$ cat src/rtl/fano_metric_arbiter.sv
// fano_metric_arbiter
// Shares one fixed-latency branch-metric unit between N_REQ Fano decoder lanes.
// A round-robin grant picks at most one lane per cycle. The grant is issued to
// the unit on a registered strobe. The requester ID rides a tag pipeline so that
// the returned metric can be steered back to the lane that asked for it.
//
// Handshake: a lane holds req_valid and req_addr stable until it sees req_ready.
// A transfer happens in any cycle where req_valid & req_ready are both high for
// that lane. req_ready is combinational, one-hot, and never depends on the
// lane's own ready. A lane may drop req_valid before it is granted; the request
// is then simply never issued. Responses have no backpressure: a lane must
// accept rsp_valid whenever it appears.
module fano_metric_arbiter #(
  parameter int N_REQ  = 4,
  parameter int ADDR_W = 8,
  parameter int DATA_W = 16,
  parameter int LAT    = 2
) (
  input  logic                    clk,
  input  logic                    rst_n,
  input  logic [N_REQ-1:0]        req_valid,
  input  logic [N_REQ*ADDR_W-1:0] req_addr,
  output logic [N_REQ-1:0]        req_ready,
  input  logic [N_REQ-1:0]        cfg_mask,
  input  logic                    flush,
  output logic                    unit_valid,
  output logic [ADDR_W-1:0]       unit_addr,
  input  logic [DATA_W-1:0]       unit_data,
  output logic [N_REQ-1:0]        rsp_valid,
  output logic [DATA_W-1:0]       rsp_data,
  output logic                    busy
);

  // Lane ID width; a single lane still gets a 1-bit ID.
  localparam int ID_W = (N_REQ > 1) ? $clog2(N_REQ) : 1;
  // Lane count at ID_W+1 bits, used for the modulo wrap of pointer sums.
  localparam logic [ID_W:0] N_REQ_W = (ID_W+1)'(N_REQ);

  // Round-robin pointer: the lane searched first in the next cycle.
  logic [ID_W-1:0]   ptr_q, ptr_d;

  // Shared-unit issue registers.
  logic              unit_valid_q, unit_valid_d;
  logic [ADDR_W-1:0] unit_addr_q, unit_addr_d;

  // Tag pipeline. Stage 0 lines up with unit_valid. Stage LAT lines up with the
  // cycle in which unit_data carries the result for that tag.
  logic [LAT:0]      tag_v_q, tag_v_d;
  logic [ID_W-1:0]   tag_id_q [LAT+1];
  logic [ID_W-1:0]   tag_id_d [LAT+1];

  // Response registers.
  logic [N_REQ-1:0]  rsp_valid_q, rsp_valid_d;
  logic [DATA_W-1:0] rsp_data_q, rsp_data_d;
  logic              busy_q, busy_d;

  // Grant datapath.
  logic [N_REQ-1:0]   elig;
  logic [2*N_REQ-1:0] elig_dbl;
  logic [N_REQ-1:0]   elig_rot;
  logic               hit;
  logic [ID_W-1:0]    off;
  logic [ID_W:0]      gnt_sum;
  logic [ID_W-1:0]    grant_idx;
  logic               grant_vld;
  logic [ID_W:0]      ptr_inc;
  logic [ADDR_W-1:0]  sel_addr;
  logic               rsp_fire;

  // Masked lanes are invisible to the arbiter in the same cycle.
  assign elig     = req_valid & cfg_mask;
  assign elig_dbl = {elig, elig};
  // Rotate so that bit 0 is the lane at ptr; the lowest set bit wins.
  assign elig_rot = N_REQ'(elig_dbl >> ptr_q);

  // Find the first eligible lane at or after ptr, modulo N_REQ.
  always_comb begin
    hit     = 1'b0;
    off     = '0;
    for (int j = N_REQ - 1; j >= 0; j--) begin
      if (elig_rot[j]) begin
        hit = 1'b1;
        off = ID_W'(j);
      end
    end
    gnt_sum = {1'b0, ptr_q} + {1'b0, off};
    if (gnt_sum >= N_REQ_W) begin
      gnt_sum = gnt_sum - N_REQ_W;
    end
    grant_idx = gnt_sum[ID_W-1:0];
    // Reset and flush both close the door on new requests.
    grant_vld = hit & rst_n & ~flush;
  end

  // One-hot ready to the granted lane, plus that lane's address.
  always_comb begin
    req_ready = '0;
    sel_addr  = '0;
    for (int i = 0; i < N_REQ; i++) begin
      if (grant_idx == ID_W'(i)) begin
        req_ready[i] = grant_vld;
        sel_addr     = req_addr[i*ADDR_W +: ADDR_W];
      end
    end
  end

  // Advance the pointer past the granted lane; hold it when nothing is granted.
  always_comb begin
    ptr_inc = {1'b0, grant_idx} + 1'b1;
    if (ptr_inc == N_REQ_W) begin
      ptr_inc = '0;
    end
    ptr_d = grant_vld ? ptr_inc[ID_W-1:0] : ptr_q;
  end

  // Issue stage and tag shift register; flush empties every stage at once.
  always_comb begin
    unit_valid_d = grant_vld;
    unit_addr_d  = grant_vld ? sel_addr : unit_addr_q;
    tag_v_d[0]   = grant_vld;
    tag_id_d[0]  = grant_idx;
    for (int s = 1; s <= LAT; s++) begin
      tag_v_d[s]  = tag_v_q[s-1];
      tag_id_d[s] = tag_id_q[s-1];
    end
    if (flush) begin
      tag_v_d = '0;
    end
  end

  // Route the returning metric to its lane unless a flush kills it this cycle.
  always_comb begin
    rsp_fire    = tag_v_q[LAT] & ~flush;
    rsp_valid_d = '0;
    for (int i = 0; i < N_REQ; i++) begin
      if (tag_id_q[LAT] == ID_W'(i)) begin
        rsp_valid_d[i] = rsp_fire;
      end
    end
    rsp_data_d = rsp_fire ? unit_data : rsp_data_q;
    // busy reflects the pipeline contents being loaded at this edge.
    busy_d     = unit_valid_d | (|tag_v_d);
  end

  // State registers with synchronous active-low reset; reset drops everything in flight.
  always_ff @(posedge clk) begin
    if (!rst_n) begin
      ptr_q        <= '0;
      unit_valid_q <= 1'b0;
      unit_addr_q  <= '0;
      tag_v_q      <= '0;
      for (int s = 0; s <= LAT; s++) begin
        tag_id_q[s] <= '0;
      end
      rsp_valid_q  <= '0;
      rsp_data_q   <= '0;
      busy_q       <= 1'b0;
    end else begin
      ptr_q        <= ptr_d;
      unit_valid_q <= unit_valid_d;
      unit_addr_q  <= unit_addr_d;
      tag_v_q      <= tag_v_d;
      for (int s = 0; s <= LAT; s++) begin
        tag_id_q[s] <= tag_id_d[s];
      end
      rsp_valid_q  <= rsp_valid_d;
      rsp_data_q   <= rsp_data_d;
      busy_q       <= busy_d;
    end
  end

  assign unit_valid = unit_valid_q;
  assign unit_addr  = unit_addr_q;
  assign rsp_valid  = rsp_valid_q;
  assign rsp_data   = rsp_data_q;
  assign busy       = busy_q;

endmodule

$ cat config.mk
export PLATFORM = asap7
export DESIGN_NAME = fano_metric_arbiter
export DESIGN_NICKNAME = d
export VERILOG_FILES = /design/src/rtl/fano_metric_arbiter.sv
export SDC_FILE = /design/constraint.sdc
export NUM_CORES = 1
export LEC_CHECK = 0
export BUFFER_PORTS_ARGS = -buffer_cell BUFx2_ASAP7_75t_R
export CAP_MARGIN = 20
export CORE_AREA = 1 1 11.4 11.6
export CORNER = TC
export DETAILED_ROUTE_END_ITERATION = 10
export DIE_AREA = 0 0 12.4 12.6
export PLACE_DENSITY = 0.56
export SYNTH_ARGS = -nofsm -noshare
export SYNTH_HDL_FRONTEND = slang
export SYNTH_SLANG_ARGS = --single-unit
export TNS_END_PERCENT = 30
$ cat constraint.sdc
# times in ps, capacitances in fF
create_clock -name clk -period 295 [get_ports clk]
set_input_delay 44.25 -clock clk [delete_from_list [all_inputs] [get_ports clk]]
set_output_delay 44.25 -clock clk [all_outputs]
set_load 5 [all_outputs]
# Word-level counts from Yosys, hierarchy flattened
# Memory sizes are Yosys's and may differ from the RTL's.
# Index checks and enable logic that the tools add are counted.
[word_totals]
output_inout_bits = 34
regBits = 35
word_cells = 63
n_memories = 1
in_bits = 59
mem_bits_rw = 6
[classes]
eq_ne = 7
n_shift = 1
addsub = 3
muxes = 24
magnitude_cmp = 1
n_reduce_logical = 7
n_bitwise = 9
[memory_table]
columns = ["memory", "words", "width", "read_ports", "rd_ports_with_merged_regs", "wr", "line", "text"]
rows = [
  ["tag_id_q", 3, 2, 3, 0, 3, "49", "logic [ID_W-1:0] tag_id_q [LAT+1];"],
]
[op_table]
columns = ["cell", "count"]
rows = [
  ["$mux W8", 4],
  ["$mux W2", 9],
  ["$mux W1", 10],
  ["$eq A2 B2 Y1 const B", 4],
  ["$reduce_and A2 Y1", 4],
  ["$shr A8 B2 Y4", 1],
  ["$and A4 B4 Y4", 1],
  ["$eq A2 B1 Y1 const B", 2],
  ["$logic_not A2 Y1", 2],
  ["$or A1 B1 Y1", 4],
  ["$add A2 B1 Y3 const B", 1],
  ["$add A2 B2 Y3", 1],
  ["$and A1 B1 Y1", 3],
  ["$eq A3 B3 Y1 const B", 1],
  ["$ge A3 B3 Y1 const B", 1],
  ["$mux W3", 1],
  ["$reduce_or A3 Y1", 1],
  ["$sub A2 B1 Y2 const B", 1],
  ["$not A1 Y1", 1],
]

# Longest topological paths before layout
# Gate-level depths: netlist of the first run.
[logic_depth]
ltp_word = 14
ltp_mapped = 8
mapped_depth_nobuf = 6

# Worst setup path after synthesis of the first run
# Ideal clock, no wire load.
[synth_timing]
path_type = "register -> output"
start = "reg ptr_q[0]"
end = "out req_ready[0]"
path_stages_with_launch = 7
path_buffers = 2
path_slack_ps = 18.0
required_ps = 250.8
arrival_ps = 232.7
path_cell_list = "DFFHQNx1 -> BUFx3 -> NAND3x1 -> OA211x2 -> OAI21x1 -> BUFx3 -> AND3x1"
[synth_via]
elab_chain_cells = 10
elab_cells_between_ends = 17
cone_classes = "add/sub: 2; order compare: 1; shift: 1; mux: 10; bitwise: 2; reduce/logical: 1"
[synth_lines]
columns = ["item", "line", "text"]
rows = [
  ["start: declaration", "40", "logic [ID_W-1:0] ptr_q, ptr_d;"],
  ["start signal: assignment", "159", "ptr_q <= ptr_d;"],
  ["$shr A8 B2 Y4", "74", "assign elig_rot = N_REQ'(elig_dbl >> ptr_q);"],
  ["$mux W2 (4 in a row)", "81", "if (elig_rot[j]) begin"],
  ["$add A2 B2 Y3", "86", "gnt_sum = {1'b0, ptr_q} + {1'b0, off};"],
  ["$ge A3 B3 Y1 or $sub A2 B1 Y2 (tied branches)", "87, 88", ""],
  ["$mux W2", "87", "if (gnt_sum >= N_REQ_W) begin"],
  ["$logic_not A2 Y1", "100", "if (grant_idx == ID_W'(i)) begin"],
  ["$mux W1 *", "100", ""],
  ["end: declaration", "23", "output logic [N_REQ-1:0] req_ready,"],
]
# Every way passes the cells marked *; elsewhere a longest branch is shown, timed or not.

# Final worst setup path of the first run
# Ends and elaborated chain as after synthesis.

==> summary.md, run 1 <==
| Metric | Value |
|---|---|
| Final Slew Violations | 0 |
| DRT M2 WL | 310 µm |
| Most numerous cell on the critical path | BUFx3 |
| Core area | 106 µm² |
| Share of layout cells above drive strength 1 | 0.518 |
| Worst slew pin tran | 119 ps |
| Tcrit/Tclk final | 1.13 |
| DP Cell Count | 404 |
| Clock skew | 6.78 ps |
| Final setup fails | 4 |
| Gpl congestion | 0.544 |
| Seq pwr share | 0.448 |
| Ports | 93 |
| Largest net degree at the start of global routing | 33 |
| Worst Setup Start Kind | flop |
| Crit Path Class | reg -> out |
| Crit path max fanout | 4 |
| Footprint of the multi-input gates | 16.7 µm² |
| CTS Sinks | 40 |
| Num CTS Buffers | 5 |
| #FFs+latches synth | 40 |
| Crit path time final | 335 ps |
| Syn nets | 293 |
| Status | finished, violations left |
| Fin util | 0.395 |
| Gr usage total | 0.0586 |
| Clock Latency Late Sink | 56 ps |
| Post-synth top cells | 40 x DFFHQNx1, 38 x INVx1, 21 x OA211x2, 18 x OR3x1, 13 x AO21x1 |
| Layout net count | 398 |
| CTS tree | built |
| Fill count | 530 |
| Sw Share | 0.296 |
| Hpwl dp | 611 µm |
| M3 WL | 333 µm |
| Final Hold Vio Count | 0 |
| Clock slew at reported path FFs | 41 ps |
| Area leader, netlist | DFFHQNx1 |
| GRT overflow | 0 |
| Vias/cell | 6.27 |
| P_leak | 37.3 nW |
| CP max-delay cell | DFFHQNx1 |
| First-pass detailed-route iteration total | 2 |
| Synthesized area | 31.3 µm² |
| Die area | 156 µm² |
| Sum Neg Setup Slack | -140 ps |
| Global-route wire length before repair | 1.18 mm |
| Initial core utilization | 0.294 |
| Cell Rows | 38 |
| CTS max path bufs | 2 |
| Critical Path RT | 251 ps |
| FFs w/ async S/R, synth | 0 |
| CP endpoint kind | output port |
| Hold crit path type | in -> reg |
| Root Driver | BUFx2 |
| PortBufs | 92 |
| WP data arrival | 290 ps |
| Synth top area share | 0.372 |
| Die H | 12.6 µm |
| Top-count cell post-synth | DFFHQNx1 |
| Top layer in use | M5 |
| Vias in the first global route | 2416 |
| Post-Layout Cell Count | 416 |
| Die Wd | 12.4 µm |
| Yosys cell types | 31 |
| Reg area | 11.7 µm² |
| Delay of the slowest cell on the worst path | 68 ps |
| Crit path setup slack, layout | -39.6 ps |
| Failing checks | setup timing |
| Slew HR | 0.628 |
| Worst VDD drop | 3.35 mV |
| Starting DRT DRC Count | 45 |
| Int Power | 0.270 mW |
| Area after DPL | 40.4 µm² |
| Routed Antenna Nets | 0 |
| Total number of vias | 2610 |
| Total Wirelength | 777 µm |
| # Max-Cap Violations | 0 |
| Combinational power share | 0.283 |
| Layout area overhead | 34.1% |
| Synthesis Warnings | 2 |
| Clock network fraction of design power | 0.269 |
| M4 wire len | 96 µm |
| RSZ-0062 raised after global routing | true |
| Ranking of synthesized cells by area | DFFHQNx1 37%, OA31x2 8.4%, OA211x2 7.8% |
| WL per Instance | 1.87 µm |
| # diodes | 0 |
| Net switching power | 0.114 mW |
| Worst-path cell chain | BUFx3 -> NAND3x1 -> OA211x2 -> OAI21x1 -> AND3x1 -> BUFx3 |
| Seq/Total Area, Yosys | 0.372 |
| Fmax | 2.99 GHz |
| DRC viols | 0 |
| Power per cell area | 9120 nW/µm² |
| H-tree depth | 2 |
| Design area | 42.0 µm² |
| Cells after Synth | 234 |
| Avg Cell Area, Syn | 0.134 µm² |
| Predominant post-synthesis flop cell | DFFHQNx1 |
| Dpl ws | 14.7 ps |
## stage by stage
step	total power, mW	hold slack (ps)
after floorplan	0.251	48.9
after global placement	0.284	48.6
after detailed placement	0.284	48.7
after CTS	0.384	19.1
after global routing	0.396	15.7
final	0.383	21.1
## power groups by stage
stage	clock network, mW	registers (mW)	logic (mW)
floorplan	0	0.178	0.0727
global placement	0	0.180	0.104
detailed placement	0	0.179	0.104
CTS	0.105	0.172	0.107
global route	0.112	0.172	0.113
finish	0.103	0.172	0.108
## critical path: cells and delay by family, from the launching register on
| kind | cells | cell delay (ps) |
|---|---|---|
| compound gates | 2 | 67 |
| buf+inv | 2 | 54 |
| flops | 1 | 68 |
| simple gates | 2 | 44 |
## worst paths after layout
| check | startpoint | to | slack [ps] | cells past startpoint |
|---|---|---|---|---|
| max | ptr_q[0] | req_ready[0] | -40 | 6 |
| min reg2reg | tag_id_q[0][3] | tag_id_q[0][5] | 47 | 1 |
| max reg2reg | ptr_q[0] | unit_addr[3] | 8 | 8 |
| min | req_addr[21] | unit_addr[5] | 21 | 2 |
## metal layers
metal,GRT usage,up-vias
M7,0,-
M6,0,0
M5,0.0191,0
M4,0.0282,39
M3,0.106,179
M2,0.136,1347
M1,-,1045
## cell usage in the layout, fill, tap and decap left out, types with 3 or more instances in the layout
master | netlist | final
AND2x2 | 5 | 5
AND3x1 | 5 | 5
AND4x1 | 11 | 11
AO21x1 | 13 | 13
AO22x1 | 9 | 9
AOI21x1 | 3 | 3
BUFx2 | 9 | 93
BUFx3 | 5 | 23
DFFHQNx1 | 40 | 40
INVx1 | 38 | 38
NAND2x1 | 8 | 8
NOR2x1 | 7 | 7
OA211x2 | 21 | 21
OA21x2 | 8 | 8
OA31x2 | 12 | 12
OR3x1 | 18 | 18
## timing repair
item	CTS	global route
gates resized for setup	7	1
cloned	0	0
setup buffers	3	1
setup endpoints to repair	4	4
hold buffers	0	0
pin swaps	3	3
## final cells by class
class,count,area share
inverter,39,0.0417
clock buffer,7,0.0184
tap,76,0.0528
sequential,40,0.278
clock inverter,1,0.00243
multi-input combinational,139,0.397
timing repair buffer,114,0.210
## sequential cells by signal, indices dropped and copies added (netlist names)
signal,cells
unit_valid,1
tag_v_q,2
unit_addr,8
tag_id_q,6
rsp_data,16
busy,1
rsp_valid,4
ptr_q,2
## kinds of logic (layout without fill, tap and decap cells)
family          count (synthesis)  after routing  share of synthesized area
compound gates                 76             76                      0.330
buf+inv                        55            161                      0.100
flops                          40             40                      0.372
simple gates                   63             63                      0.197
(Power assumes the default switching activity.)
==> run 2, diff against run 1 <==
--- a/config.mk
+++ b/config.mk
@@ -11,7 +11,6 @@
 export CORNER = TC
 export DETAILED_ROUTE_END_ITERATION = 10
 export DIE_AREA = 0 0 12.4 12.6
-export PLACE_DENSITY = 0.56
 export SYNTH_ARGS = -nofsm -noshare
 export SYNTH_HDL_FRONTEND = slang
 export SYNTH_SLANG_ARGS = --single-unit
==> run 2 against run 1 <==
  * The flow still finishes with violations (setup timing)
  * First-iteration DRC count up 53%
  * Worst hold slack worse by 2.4 ps
  * Global-route usage down 0.090 points
  * Critical endpoint unchanged
  * Power up 2.3%
  * Routed wire length down 3.7%
  * Final cell count down 0.24%
  * Cell area about the same
  * Non-clock buffer count down 1
  * Flip-flop and latch count unchanged
  * Utilization about the same
  * Setup slack better by 1.1 ps
  * Die area unchanged
==> summary.md, run 2 (same netlist as run 1, synthesis figures left out) <==
| Metric | Value |
|---|---|
| Gr usage total | 0.0577 |
| CTS tree | built |
| Worst r2r src | ptr_q[1] |
| First-pass detailed-route iteration total | 3 |
| Worst hold start | req_addr[21] |
| Routed Antenna Nets | 0 |
| Fill count | 519 |
| Cell Rows | 38 |
| DP Cell Count | 405 |
| Crit path setup slack, layout | -38.5 ps |
| Crit Path Class | reg -> out |
| Core area | 106 µm² |
| Tcrit/Tclk final | 1.13 |
| Num CTS Buffers | 5 |
| Footprint of the multi-input gates | 16.7 µm² |
| M3 WL | 306 µm |
| M4 wire len | 104 µm |
| Most common cell after layout, fill and taps aside | BUFx2 |
| Clock Latency Late Sink | 56 ps |
| CP endpoint kind | output port |
| Die H | 12.6 µm |
| CTS Sinks | 40 |
| Layout area overhead | 34.0% |
| Crit path from | ptr_q[1] |
| Vias in the first global route | 2429 |
| PortBufs | 92 |
| Most frequent cells in the layout | 93 x BUFx2, 40 x DFFHQNx1, 38 x INVx1 |
| Fin util | 0.394 |
| H-tree depth | 2 |
| Total number of vias | 2534 |
| Worst VDD drop | 4.47 mV |
| Clock skew | 5.91 ps |
| Final setup fails | 4 |
| Final Slew Violations | 0 |
| Largest net degree at the start of global routing | 33 |
| P_leak | 37.2 nW |
| Max reg flops | 16 |
| DRC viols | 0 |
| Starting DRT DRC Count | 69 |
| Initial core utilization | 0.294 |
| Crit path time final | 334 ps |
| Layout net count | 397 |
| Worst Setup Start Kind | flop |
| Die area | 156 µm² |
| Hpwl dp | 594 µm |
| Clock slew at reported path FFs | 39 ps |
| CTS max path bufs | 2 |
| WP data arrival | 289 ps |
| Hold buffer count at cts | 0 |
| Status | finished, violations left |
| Top layer in use | M5 |
| WL per Instance | 1.80 µm |
| WHS | 18.7 ps |
| Power per cell area | 9340 nW/µm² |
| Crit path max fanout | 4 |
| Vias/cell | 6.11 |
| Worst slew pin tran | 115 ps |
| Die Wd | 12.4 µm |
| Slew HR | 0.639 |
| Hold crit path type | in -> reg |
| DRT M2 WL | 297 µm |
| Reg area | 11.7 µm² |
| # diodes | 0 |
| Fmax | 3.00 GHz |
| Share of layout cells above drive strength 1 | 0.516 |
| Sum Neg Setup Slack | -139 ps |
| GRT overflow | 0 |
| Ports | 93 |
| Gpl congestion | 0.520 |
| # Max-Cap Violations | 0 |
| Post-Layout Cell Count | 415 |
| Root Driver | BUFx2 |
| Final Hold Vio Count | 0 |
| Critical Path RT | 251 ps |
| RSZ-0062 raised after global routing | true |
| Failing checks | setup timing |
| Total Wirelength | 748 µm |
| Global-route wire length before repair | 1.17 mm |
==> run 2: through the flow <==
step	setup slack [ps]	power, mW	instance area, µm²
3_3_place_gp	19.0	0.284	40.5
4_1_cts	-39.6	0.395	42.0
2_1_floorplan	18.0	0.251	31.3
3_5_place_dp	17.0	0.284	40.5
5_1_grt	-48.1	0.406	42.0
6_report	-38.5	0.392	42.0
==> run 2: final timing paths <==
check | end | slack (ps) | cells after the start
max | req_ready[0] | -39 | 6
min | unit_addr[5] | 19 | 2
max reg2reg | unit_addr[7] | 22 | 7
min reg2reg | tag_id_q[0][4] | 41 | 1
==> run 2: worst max-delay path, cell delays in order, from the launching register on <==
cell	delay, ps
DFFHQNx1	68
BUFx3	26
INVx1	11
OA211x2	40
OAI21x1	31
AND3x1	32
BUFx3	25
==> run 2: cell type report <==
class | instances | area share
multi-input cells | 139 | 0.397
flip-flops and latches | 40 | 0.278
repair buffers | 113 | 0.207
well taps | 76 | 0.0528
inverters | 39 | 0.0417
clock buffers | 6 | 0.0191
clock inverters | 2 | 0.00452
==> run 2: metal layers <==
metal  GRT usage  vias up
M5        0.0220        0
M7             0        -
M1             -     1043
M2         0.136     1266
M4        0.0264       49
M3         0.102      176
M6             0        0
==> run 2: power by group <==
| part | switching (mW) | internal, mW | leakage [nW] |
|---|---|---|---|
| sequential | 0.00268 | 0.169 | 8.88 |
| combinational | 0.0546 | 0.0521 | 27.0 |
| clock | 0.0591 | 0.0547 | 1.29 |
==> run 2: repair_timing <==
action | CTS | global route
endpoints found under the setup margin | 4 | 4
endpoints found under the hold margin | 0 | 0
resized for setup | 7 | 0
pin swaps | 4 | 2
setup buffers | 2 | 0
